File: config.mk
export PLATFORM = ihp-sg13g2
export DESIGN_NAME = c3lib_ckg_idle_ctrl
export DESIGN_NICKNAME = d
export VERILOG_FILES = /design/src/rtl/c3lib_ckg_pkg.sv /design/src/rtl/c3lib_sat_cnt.sv /design/src/rtl/c3lib_ckg_idle_ctrl.sv
export SDC_FILE = /design/constraint.sdc
export NUM_CORES = 1
export LEC_CHECK = 0
export ABC_AREA = 1
export ABC_CLOCK_PERIOD_IN_PS = 1600
export BUFFER_PORTS_ARGS = -buffer_cell sg13g2_buf_2
export CAP_MARGIN = 30
export CELL_PAD_IN_SITES_DETAIL_PLACEMENT = 0
export CELL_PAD_IN_SITES_GLOBAL_PLACEMENT = 2
export CORE_ASPECT_RATIO = 0.75
export CORE_UTILIZATION = 31
export DETAILED_ROUTE_END_ITERATION = 10
export PLACE_DENSITY_LB_ADDON = 0.1
export SETUP_SLACK_MARGIN = 0.5
export SLEW_MARGIN = 30
export SYNTH_ARGS = -nofsm -noshare
export SYNTH_HDL_FRONTEND = slang
export SYNTH_HIERARCHICAL = 1
export SYNTH_SLANG_ARGS = --single-unit
File: constraint.sdc
create_clock -name clk -period 1.6 [get_ports clk]
set_input_delay 0.08 -clock clk [delete_from_list [all_inputs] [get_ports clk]]
set_output_delay 0.08 -clock clk [all_outputs]
set_load 0.005 [all_outputs]
File: src/rtl/c3lib_ckg_pkg.sv
// Shared types and default parameters for the idle-detect clock-enable controller.
package c3lib_ckg_pkg;

    typedef enum logic [1:0] {
        RUN       = 2'd0,
        IDLE_WAIT = 2'd1,
        GATED     = 2'd2,
        WAKE      = 2'd3
    } ckg_state_e;

    localparam int CKG_WAKE_LAT_DFLT = 2;
    localparam int CKG_IDLE_W_DFLT   = 8;

endpackage

File: src/rtl/c3lib_sat_cnt.sv
// Saturating up-counter with synchronous clear; clear beats increment.
module c3lib_sat_cnt #(
    parameter int W = 16
) (
    input  logic         clk,
    input  logic         rst_n,
    input  logic         clr,
    input  logic         inc,
    output logic [W-1:0] q
);

    logic [W-1:0] cnt_d, cnt_q;

    // Next count: clear wins, otherwise step unless already all-ones.
    always_comb begin
        cnt_d = cnt_q;
        if (clr)
            cnt_d = '0;
        else if (inc && (cnt_q != '1))
            cnt_d = cnt_q + W'(1);
    end

    // Count register.
    always_ff @(posedge clk or negedge rst_n) begin
        if (!rst_n) cnt_q <= '0;
        else        cnt_q <= cnt_d;
    end

    assign q = cnt_q;

endmodule

File: src/rtl/c3lib_ckg_idle_ctrl.sv
// Idle-detect clock-enable controller: gates the downstream clock after a
// programmable idle run, restores it on activity/wake, and acks wake requests
// once the gated clock is known to be running. Runs on the free-running clock.
module c3lib_ckg_idle_ctrl
    import c3lib_ckg_pkg::*;
#(
    parameter int WAKE_LAT = CKG_WAKE_LAT_DFLT,
    parameter int IDLE_W   = CKG_IDLE_W_DFLT,
    parameter int CNT_W    = 16
) (
    input  logic              clk,
    input  logic              rst_n,
    input  logic              busy,
    input  logic              wake_req,
    output logic              wake_ack,
    input  logic [IDLE_W-1:0] cfg_idle_thresh,
    input  logic              cfg_gate_dis,
    input  logic              cnt_clr,
    output logic              clk_en,
    output logic              gated,
    output logic [CNT_W-1:0]  gate_cnt
);

    localparam int WCNT_W = (WAKE_LAT < 2) ? 1 : $clog2(WAKE_LAT);

    ckg_state_e        state_d, state_q;
    logic [IDLE_W-1:0] idle_cnt_d, idle_cnt_q;
    logic [WCNT_W-1:0] wake_cnt_d, wake_cnt_q;
    logic              clk_en_d, clk_en_q;
    logic              gated_d, gated_q;
    logic              wake_ack_d, wake_ack_q;
    logic              ack_done_d, ack_done_q;
    logic              gate_inc;
    logic              wake_any;
    logic [IDLE_W:0]   thresh_n;
    logic [IDLE_W:0]   run_len;

    // Anything that needs the clock on (or blocks gating).
    assign wake_any = busy | wake_req | cfg_gate_dis;

    // Effective threshold (0 behaves as 1) and idle run length including this sample.
    assign thresh_n = (cfg_idle_thresh == '0) ? (IDLE_W+1)'(1) : {1'b0, cfg_idle_thresh};
    assign run_len  = (state_q == RUN) ? (IDLE_W+1)'(1) : ({1'b0, idle_cnt_q} + (IDLE_W+1)'(1));

    // Next-state, counters and registered-output next values.
    always_comb begin
        state_d    = state_q;
        idle_cnt_d = idle_cnt_q;
        wake_cnt_d = wake_cnt_q;
        wake_ack_d = 1'b0;
        gate_inc   = 1'b0;
        case (state_q)
            RUN, IDLE_WAIT: begin
                if (wake_any) begin
                    state_d    = RUN;
                    idle_cnt_d = '0;
                    wake_ack_d = wake_req & ~ack_done_q;
                end else if (run_len >= thresh_n) begin
                    // Threshold of 1 gates straight out of RUN on the first idle sample.
                    state_d    = GATED;
                    idle_cnt_d = '0;
                    gate_inc   = 1'b1;
                end else begin
                    state_d    = IDLE_WAIT;
                    idle_cnt_d = (state_q == RUN) ? IDLE_W'(1) : idle_cnt_q + IDLE_W'(1);
                end
            end
            GATED: begin
                if (wake_any) begin
                    state_d    = WAKE;
                    wake_cnt_d = '0;
                end
            end
            WAKE: begin
                wake_cnt_d = wake_cnt_q + WCNT_W'(1);
                if (wake_cnt_q == WCNT_W'(WAKE_LAT - 1)) begin
                    state_d    = RUN;
                    wake_cnt_d = '0;
                    wake_ack_d = wake_req & ~ack_done_q;
                end
            end
            default: state_d = RUN;
        endcase
        // One ack per request: remembered until the request is seen low.
        ack_done_d = wake_req & (ack_done_q | wake_ack_d);
        clk_en_d   = (state_d != GATED);
        gated_d    = (state_d == GATED);
    end

    // State and output registers; reset forces the clock on asynchronously.
    always_ff @(posedge clk or negedge rst_n) begin
        if (!rst_n) begin
            state_q    <= RUN;
            idle_cnt_q <= '0;
            wake_cnt_q <= '0;
            clk_en_q   <= 1'b1;
            gated_q    <= 1'b0;
            wake_ack_q <= 1'b0;
            ack_done_q <= 1'b0;
        end else begin
            state_q    <= state_d;
            idle_cnt_q <= idle_cnt_d;
            wake_cnt_q <= wake_cnt_d;
            clk_en_q   <= clk_en_d;
            gated_q    <= gated_d;
            wake_ack_q <= wake_ack_d;
            ack_done_q <= ack_done_d;
        end
    end

    c3lib_sat_cnt #(.W(CNT_W)) u_gate_cnt (
        .clk   (clk),
        .rst_n (rst_n),
        .clr   (cnt_clr),
        .inc   (gate_inc),
        .q     (gate_cnt)
    );

    assign clk_en   = clk_en_q;
    assign gated    = gated_q;
    assign wake_ack = wake_ack_q;

endmodule

==> impl_metrics.csv, run 1 <==
group,metric,value,unit
floorplanning,design.die.area,19300,um^2
yosys,post_synth_inst_count,257,
routing,final_antenna_net_count,0,
hold_path,worst_hold_path.num_cells,3,
yosys,yosys_warnings,4,
critical_path,critical_path.startpoint,"idle_cnt_q[0]",
pwr,worst_ir_drop_vdd,7.39,mV
critical_path,reg2reg_to,"u_gate_cnt/q[6]",
critical_path,cp_slowest_stage_delay,0.19,ns
flow_run,max-cap-violations,0,
finish,multiInputGateArea,1630,um^2
timing,layout_min_cycle_time,1.56,ns
timing,worstMarginPinSlew,0.259,ns
finish,layout_commonest_cell,"sg13g2_nand2_1",
routing,post_drt_wl_per_cell,19.2,um
clock_tree,cts_buffer_depth,2,
clock_tree,clock_sink_count,31,
grt,global_routing_metal3_resource_utilization,9.11,%
clock_tree,worstSkewPairLatency,0.22,ns
routing,route.metal4.wl,21,um
clock_tree,cts_tree,"done",
yosys,synth.cell_area,3330,um^2
finish,register_area,1530,um^2
grt,global_route_wire_length_before_repair,11.2,mm
pwr,post-layout-total-power,1.59,mW
grt,antenna_found_initial,0,
floorplanning,floorplan.tapcells,0,
pwr,seq_power_share,67.2,%
critical_path,path_delay_family,"simple AND/OR/NAND/NOR gates",
critical_path,cp-end-kind,"register",
clock_tree,clock_tree_root,"sg13g2_buf_4",
hold_path,hold_path.class,"input pin to register",
timing,clock-skew-final,0.00970,ns
grt,first_global_vias,1940,
routing,dr.pass1.iters,4,
finish,post_route_cells_drive_above_1_share,23.1,%
routing,wl,6.91,mm
yosys,yosysSeqAreaShare,45.6,%
routing,detail_route.vias_per_cell,5.12,
critical_path,worstPathMaxFanout,6,
floorplanning,placeableCoreArea,10300,um^2
routing,dr_total_vias,1844,
pwr,pwr-share-comb,4.8,%
critical_path,crit_path_start_kind,"register",
critical_path,worst_path_most_repeated_cell,"sg13g2_nand2_1",
place,io_buffers,32,
pwr,power_switching_share,16.1,%
critical_path,setup.worst_path.end,"u_gate_cnt/q[6]",
yosys,synthesized_netlist_net_count,271,
floorplanning,ioPinCount,33,
timing,drv_slew,0,
yosys,netlist-cell-type-count,21,
grt,grt_most_used_layer,"Metal2",
run_status,run_status,"finished clean",
timing,fin_hold_ws,0.0267,ns
floorplanning,floorplan.initialDensity,32.2,%
timing,post-route-period-util,97.4,%
timing,unrepaired_setup_endpoints_after_global_routing,"yes",
finish,antenna-diode-count,0,
timing,report.final.setup_viol,0,
floorplanning,chipHeight,125,um
finish,fillCellCount,703,
critical_path,logic_depth_of_the_worst_setup_path_including_buffers,17,
place,dp_hpwl,5.17,mm
timing,max_freq,0.642,GHz
floorplanning,die_width,155,um
critical_path,required_time_at_the_worst_slack_endpoint,1.70,ns
timing,finalSetupTns,0,ns
pwr,power.switching,255,uW
finish,layout.core_utilization,41.6,%
pwr,power.clock.fraction,27.9,%
place,finalWeightedCongestion,0.466,
clock_tree,worst_setup_hold_path_clk_slew,0.04,ns
pwr,cell_leakage_power,386,nW
floorplanning,num_rows,23,
finish,syn2layout_area_growth,29.3,%
routing,route.layer.metal2.wl,3.54,mm
finish,final_net_count,370,
timing,slew_headroom,89.7,%
grt,grt.metal2_usage,11.8,%
clock_tree,cts_buffers,9,
finish,most-common-layout-cells,"71 x sg13g2_nand2_1, 54 x sg13g2_buf_1, 40 x sg13g2_buf_2",
critical_path,timing.critical_path.cells,"buf_2 -> nand3_1 -> nand2_1 -> nand3_1 -> a21oi_1 -> nand3_1 -> nand2_1 -> nand2_1 -> nand2_1 -> nand2_2 -> nand2_2 -> and2_1 -> nand2_2 -> nand2_2 -> buf_4 -> nand2_1 -> nand2_1",
critical_path,ff2ff_path_depth,17,
grt,globalRouteOverflowTotal,0,
critical_path,library_cell_contributing_the_largest_single_delay_on_the_critical_path,"sg13g2_dfrbpq_2",
routing,drt_iter0_markers,67,
critical_path,cp.buffers_inverters,2,
grt,metal4_usage,0,%
critical_path,worst_r2r_startpoint,"idle_cnt_q[0]",
critical_path,reg2reg_setup_slack,0.04,ns
routing,detailroute.wirelength.metal3,3.35,mm
yosys,yosys_register_bits,31,
grt,grt_max_degree,9,
clock_tree,htreeDepth,3,
critical_path,cp_data_arrival_time,1.66,ns
routing,remaining_drc_errors,0,
timing,fanout_violations,0,
critical_path,critPathKind,"register to register",
timing,timing_hold_violations_final,0,
pwr,powerDensity,369,nW/um^2
yosys,postSynthAreaPerCell,13.0,um^2
grt,grt_usage,5.15,%
pwr,internal_power,1.33,mW
## power by group through the flow
stage / logic [mW] / clock network, mW / registers, mW
after floorplan: 0.0329 / 0 / 1.08
after global placement: 0.0752 / 0 / 1.08
final: 0.0765 / 0.444 / 1.07
after global routing: 0.0879 / 0.497 / 1.07
after detailed placement: 0.0743 / 0 / 1.08
after CTS: 0.0774 / 0.458 / 1.07
## worst min path at each step
| stage | startpoint | end | slack (ns) |
|---|---|---|---|
| 2_1_floorplan | wake_req | ack_done_q | 0.17 |
| 5_1_grt | wake_req | ack_done_q | 0.03 |
| 4_1_cts | wake_req | ack_done_q | 0.02 |
| 3_3_place_gp | wake_req | ack_done_q | 0.25 |
| 3_5_place_dp | ack_done_q | wake_ack | 0.25 |
| 6_report | wake_req | ack_done_q | 0.03 |
## layer usage
metal | part of all wire [%] | up-vias
Metal5 | 0 | -
Metal4 | 0.30 | 0
Metal3 | 49 | 9
Metal2 | 51 | 796
Metal1 | - | 1039
## per-stage QoR
| stage | setup slack, ns | cells | area, um^2 |
|---|---|---|---|
| 6_report | 0.0424 | 360 | 4300 |
| 3_3_place_gp | -0.0113 | 325 | 3920 |
| 3_5_place_dp | -0.00808 | 325 | 3920 |
| 2_1_floorplan | 0.0183 | 257 | 3360 |
| 5_1_grt | -0.135 | 360 | 4300 |
| 4_1_cts | 0.0247 | 353 | 4230 |
## tightest hold or removal path, stage by stage
cell            delay, ns
sg13g2_buf_2         0.06
sg13g2_inv_1         0.04
sg13g2_a21oi_1       0.03
## cell type report
cell class	instances	area share, %
Timing Repair Buffer	94	18.6
Clock inverter	1	0.126
Sequential cell	31	35.5
Clock buffer	14	3.88
Multi-Input combinational cell	188	37.8
Inverter	32	4.13
## cells by family after synthesis
kind of cell | Yosys count | share of synthesized area [%]
xor gates and xnor gates | 1 | 0.436
and+or+nand+nor | 170 | 42.5
AOI/OAI and AO/OA | 17 | 4.63
DFF | 31 | 45.6
buffers and inverters | 38 | 6.87
## state kept, by name, indices dropped and copies added, names as in the netlist
signal	flops
state_q	2
gated	1
wake_cnt_q	1
ack_done_q	1
idle_cnt_q	8
u_gate_cnt/q	16
wake_ack	1
clk_en	1
## synth_stat cells (all sizes together)
cell,count,share of area [%]
nand2,79,18
nor2b,5,1.7
nand4,3,0.98
nand3,25,6.8
xor2,1,0.44
o21ai,3,0.82
nor2,28,6.1
and2,4,1.1
dfrbpq,31,46
nor4,1,0.33
nand2b,5,1.4
buf,6,1.6
a21oi,14,3.8
inv,32,5.3
nor3,20,6.1
## timing repair
item,CTS,global route
pin swaps,4,5
setup buffers,13,7
gates resized for setup,7,7
hold buffers,0,0
endpoints found under the hold margin,0,0
setup endpoints to repair,28,28
(Power assumes the default switching activity.)
==> run 2, diff against run 1 <==
- ABC_AREA: 1 -> unset
- CORE_UTILIZATION: 31 -> 33
==> impl_metrics.csv, run 2 <==
group,metric,value,unit
run_status,run_status,"complete, but fails checks",
run_status,failed_checks,"negative setup slack",
finish,final_net_count,376,
grt,grt_max_degree,9,
routing,dr_total_vias,2064,
grt,first_global_vias,2245,
critical_path,required_time_at_the_worst_slack_endpoint,1.69,ns
critical_path,critical_path.startpoint,"idle_cnt_q[1]",
yosys,yosysSeqAreaShare,44.5,%
routing,dr.pass1.iters,4,
pwr,worst_ir_drop_vdd,4.22,mV
grt,globalRouteOverflowTotal,0,
routing,wl,8.07,mm
critical_path,timing.critical_path.cells,"buf_2 -> nand4_1 -> buf_1 -> buf_1 -> buf_1 -> buf_1 -> buf_1 -> buf_1 -> buf_1 -> buf_1 -> buf_1 -> buf_1 -> buf_1 -> buf_1 -> buf_1 -> buf_1 -> buf_1 -> buf_1 -> buf_1 -> buf_1 -> nor2b_2 -> nor4_2",
clock_tree,cts_tree,"done",
finish,post_route_cells_drive_above_1_share,28.8,%
timing,max_freq,0.522,GHz
routing,final_antenna_net_count,0,
timing,unrepaired_setup_endpoints_after_global_routing,"yes",
yosys,yosys_warnings,4,
clock_tree,cts_buffers,9,
clock_tree,clock_tree_root,"sg13g2_buf_4",
clock_tree,htreeDepth,3,
timing,worstMarginPinSlew,0.470,ns
floorplanning,chipHeight,123,um
clock_tree,post_cts_hold_buffer_count,0,
pwr,cell_leakage_power,329,nW
yosys,post_synth_most_frequent_cells,"31 x sg13g2_dfrbpq_1, 25 x sg13g2_o21ai_1, 22 x sg13g2_a21oi_1",
place,dp_hpwl,6.05,mm
timing,post-route-period-util,120,%
critical_path,cp_data_arrival_time,2.00,ns
critical_path,reg2reg_to,"idle_cnt_q[4]",
yosys,yosysMostFrequentCell,"sg13g2_dfrbpq_1",
critical_path,worst_path_most_repeated_cell,"sg13g2_buf_1",
yosys,post_synth_inst_count,226,
clock_tree,clock_sink_count,31,
yosys,yosys_register_bits,31,
critical_path,cp.buffers_inverters,19,
yosys,synth.cell_area,3410,um^2
timing,clock-skew-final,0.00785,ns
place,io_buffers,32,
pwr,powerDensity,322,nW/um^2
floorplanning,ioPinCount,33,
hold_path,hp-start,"cnt_clr",
routing,detail_route.vias_per_cell,5.72,
routing,drt_iter0_markers,79,
critical_path,critPathKind,"register to register",
clock_tree,worst_setup_hold_path_clk_slew,0.04,ns
clock_tree,worstSkewPairLatency,0.23,ns
finish,final_cells,361,
pwr,post-layout-total-power,1.54,mW
timing,worst_slack,-0.315,ns
routing,post_drt_wl_per_cell,22.4,um
critical_path,ff2ff_path_depth,22,
timing,timing_hold_violations_final,0,
yosys,dominantRegCellSynth,"sg13g2_dfrbpq_1",
routing,remaining_drc_errors,0,
timing,drv_slew,0,
critical_path,cp_slowest_stage_delay,0.19,ns
timing,layout_min_cycle_time,1.91,ns
timing,fin_hold_ws,0.0291,ns
clock_tree,cts_buffer_depth,2,
flow_run,max-cap-violations,0,
floorplanning,num_rows,22,
floorplanning,die_width,152,um
grt,grt_usage,6.08,%
timing,slew_headroom,81.3,%
grt,global_route_wire_length_before_repair,13.2,mm
hold_path,hold_path.class,"input pin to register",
hold_path,min_to,"u_gate_cnt/q[2]",
floorplanning,floorplan.tapcells,0,
critical_path,cp-end-kind,"register",
critical_path,reg2reg_setup_slack,-0.31,ns
yosys,synth.largest_area_cell,"sg13g2_dfrbpq_1",
critical_path,library_cell_contributing_the_largest_single_delay_on_the_critical_path,"sg13g2_dfrbpq_1",
floorplanning,design.die.area,18800,um^2
finish,antenna-diode-count,0,
finish,largest_reg_flops,16,
finish,syn2layout_area_growth,39.9,%
critical_path,path_delay_family,"buffers and inverters",
place,placed_cells_incl_taps,316,
finish,layout_commonest_cell,"sg13g2_buf_1",
critical_path,crit_path_start_kind,"register",
critical_path,worstPathMaxFanout,4,
floorplanning,placeableCoreArea,9740,um^2
yosys,postSynthAreaPerCell,15.1,um^2
place,finalWeightedCongestion,0.483,
grt,antenna_found_initial,0,
timing,report.final.setup_viol,27,
finish,most-common-layout-cells,"74 x sg13g2_buf_1, 52 x sg13g2_buf_2, 28 x sg13g2_dfrbpq_1",
yosys,synthesized_netlist_net_count,240,
hold_path,worst_hold_path.num_cells,2,
floorplanning,floorplan.initialDensity,35.0,%
yosys,synth.area.top_cells,"sg13g2_dfrbpq_1 45%, sg13g2_o21ai_1 6.6%, sg13g2_a21oi_1 5.9%",
yosys,netlist-cell-type-count,32,
yosys,synth_top_area_share,44.5,%
timing,fanout_violations,0,
critical_path,worst_r2r_startpoint,"idle_cnt_q[1]",
run 2: worst max-delay path by stage:
stage          cells after the start                to  slack [ns]
6_report                          22     idle_cnt_q[4]       -0.31
5_1_grt                           12  u_gate_cnt/q[14]       -0.45
4_1_cts                           12  u_gate_cnt/q[14]       -0.22
3_5_place_dp                      12  u_gate_cnt/q[14]       -0.31
3_3_place_gp                      12  u_gate_cnt/q[14]       -0.26
2_1_floorplan                     12  u_gate_cnt/q[13]       -0.41
run 2: layout make-up:
class,instances,area (um^2)
fill,597,4970
multi-input combinational,174,1880
clock inverter,1,5.44
clock buffer,9,131
inverter,14,79.8
sequential,31,1520
timing repair buffer,132,1150
run 2: logic make-up (layout without fill, tap and decap cells):
logic type	count (synthesis)	in the layout	synth area share [%]
buf+inv	21	156	5.21
mux	2	2	1.06
xor+xnor	2	2	0.851
simple gates	108	108	29.8
compound gates	62	62	18.5
flops	31	31	44.5
run 2: power breakdown:
group / internal (mW) / switching (mW)
clock: 0.207 / 0.177
sequential: 1.06 / 0.00502
combinational: 0.0367 / 0.0502
total: 1.31 / 0.232
run 2: repair_timing:
item                       4_1_cts  5_1_grt
gates resized for setup         35       11
cloned                           0        0
hold endpoints to repair         0        0
setup buffers                   31        4
setup endpoints to repair       28       30
pin swaps                       17        9
run 2: through the flow:
| stage | worst slack, ns | utilization (%) | TNS [ns] | area (um^2) |
|---|---|---|---|---|
| floorplan | -0.408 | - | -2.91 | 3440 |
| global placement | -0.264 | 42.5 | -4.17 | 4140 |
| detailed placement | -0.311 | 42.5 | -3.85 | 4140 |
| CTS | -0.216 | 48.2 | -3.32 | 4690 |
| global route | -0.453 | 49.0 | -9.84 | 4770 |
| finish | -0.315 | 49.0 | -4.62 | 4770 |
run 2: routing by layer:
| layer | vias up | global-route usage, % | wire length (um) |
|---|---|---|---|
| Metal1 | 1113 | - | - |
| Metal2 | 943 | 13.2 | 4110 |
| Metal3 | 8 | 11.3 | 3930 |
| Metal4 | 0 | 0 | 30 |
| Metal5 | - | 0 | 0 |
==> run 3, diff against run 2 <==
- ABC_CLOCK_PERIOD_IN_PS: 1600 -> 2100
- CORE_UTILIZATION: 33 -> 37
- clock period: 1.6 -> 2.1 ns (I/O delays scaled with it)
==> impl_metrics.csv, run 3 (synthesized netlist as in run 2, its figures left out) <==
group,metric,value,unit
critical_path,path_delay_family,"buffers and inverters",
routing,detailroute.wirelength.metal3,3.70,mm
place,pre_cts_slack,0.0671,ns
routing,route.metal4.wl,410,um
finish,fillCellCount,528,
critical_path,cp_data_arrival_time,2.13,ns
routing,final_antenna_net_count,0,
pwr,cell_leakage_power,270,nW
grt,antenna_found_initial,0,
timing,unrepaired_setup_endpoints_after_global_routing,"yes",
finish,largest_reg_flops,16,
grt,first_global_vias,2221,
clock_tree,htreeDepth,3,
routing,post_drt_wl_per_cell,23.4,um
critical_path,cp.buffers_inverters,19,
run_status,run_status,"finished clean",
critical_path,reg2reg_setup_slack,0.06,ns
place,io_buffers,32,
clock_tree,worstSkewPairLatency,0.22,ns
finish,antenna-diode-count,0,
timing,post-route-period-util,97.3,%
finish,register_area,1530,um^2
routing,routed.top_layer,"Metal4",
critical_path,required_time_at_the_worst_slack_endpoint,2.19,ns
grt,grt_max_degree,9,
routing,dr.pass1.iters,4,
floorplanning,die_width,146,um
floorplanning,ioPinCount,33,
critical_path,cp-end-kind,"register",
timing,worstMarginPinSlew,0.538,ns
clock_tree,cts_buffers,9,
critical_path,worst_path_most_repeated_cell,"sg13g2_buf_1",
critical_path,crit_path_start_kind,"register",
pwr,worst_ir_drop_vdd,3.41,mV
timing,timing_hold_violations_final,0,
routing,route.layer.metal2.wl,4.25,mm
finish,multiInputGateArea,1860,um^2
routing,wl,8.37,mm
grt,grt_usage,6.67,%
grt,global_route_wire_length_before_repair,13.2,mm
clock_tree,clock_tree_root,"sg13g2_buf_4",
finish,layout_commonest_cell,"sg13g2_buf_1",
clock_tree,clock_sink_count,31,
flow_run,max-cap-violations,0,
floorplanning,floorplan.initialDensity,38.9,%
timing,layout_min_cycle_time,2.04,ns
timing,slew_headroom,78.5,%
hold_path,hold_path.class,"input pin to register",
critical_path,worstPathMaxFanout,5,
pwr,powerDensity,248,nW/um^2
finish,final_net_count,373,
timing,fanout_violations,0,
grt,globalRouteOverflowTotal,0,
finish,most-common-layout-cells,"68 x sg13g2_buf_1, 54 x sg13g2_buf_2, 25 x sg13g2_o21ai_1",
routing,dr_total_vias,2140,
critical_path,timing.critical_path.cells,"buf_8 -> nand4_1 -> buf_1 -> buf_1 -> buf_2 -> buf_1 -> buf_2 -> buf_1 -> buf_1 -> buf_1 -> buf_1 -> buf_1 -> buf_1 -> buf_2 -> buf_1 -> buf_2 -> buf_2 -> buf_2 -> buf_2 -> buf_2 -> nor2b_2 -> nor4_2",
timing,drv_slew,0,
floorplanning,num_rows,21,
finish,syn2layout_area_growth,39.0,%
clock_tree,post_cts_hold_buffer_count,0,
timing,report.final.setup_viol,0,
timing,worst_slack,0.0559,ns
place,dp_hpwl,5.26,mm
floorplanning,design.die.area,17200,um^2
floorplanning,placeableCoreArea,8760,um^2
routing,remaining_drc_errors,0,
floorplanning,floorplan.tapcells,0,
critical_path,critPathKind,"register to register",
timing,max_freq,0.489,GHz
clock_tree,cts_buffer_depth,2,
routing,drt_iter0_markers,128,
floorplanning,chipHeight,118,um
clock_tree,worst_setup_hold_path_clk_slew,0.04,ns
routing,detail_route.vias_per_cell,5.98,
critical_path,cp_slowest_stage_delay,0.21,ns
timing,finalSetupTns,0,ns
clock_tree,cts_tree,"done",
finish,post_route_cells_drive_above_1_share,30.7,%
finish,layout.core_utilization,54.1,%
critical_path,library_cell_contributing_the_largest_single_delay_on_the_critical_path,"sg13g2_dfrbpq_2",
place,finalWeightedCongestion,0.485,
timing,clock-skew-final,0.00574,ns
[run 3: final cells by class]
class | instances | area share, %
Clock inverter | 1 | 0.115
Timing Repair Buffer | 129 | 23.8
Sequential cell | 31 | 32.3
Inverter | 14 | 1.68
Clock buffer | 9 | 2.76
Multi-Input combinational cell | 174 | 39.3
[run 3: what timing repair did]
item	CTS	global route
gates resized for setup	18	39
pin swaps	18	24
setup buffers	58	21
setup endpoints to repair	24	28
[run 3: stage by stage]
stage	cell area [um^2]	std cells	total power [mW]	hold slack (ns)
detailed placement	3760	269	0.873	0.270
global placement	3760	269	0.874	0.268
finish	4740	358	1.17	0.0512
global route	4740	358	1.21	0.0383
floorplan	3440	226	0.846	0.190
CTS	4420	337	1.17	0.0347
[run 3: power breakdown]
group          switching (mW)  total (mW)  internal [mW]
Combinational          0.0359      0.0591         0.0232
Sequential            0.00529       0.814          0.809
Clock                   0.142       0.300          0.158
Total                   0.183        1.17          0.990
[run 3: final timing paths]
kind,end,from,cells past startpoint
worst max-delay path,idle_cnt_q[4],idle_cnt_q[3],22
worst min-delay path,u_gate_cnt/q[4],cnt_clr,2
worst max register to register,idle_cnt_q[4],idle_cnt_q[3],22
worst min register to register,u_gate_cnt/q[11],u_gate_cnt/q[11],2
max in group asynchronous,idle_cnt_q[6],rst_n,3
min in group asynchronous,u_gate_cnt/q[14],rst_n,1
[run 3: per-layer routing]
metal	vias to the layer above	GRT usage (%)
Metal1	1107	-
Metal2	965	15.8
Metal3	68	11.0
Metal4	0	0.545
Metal5	-	0
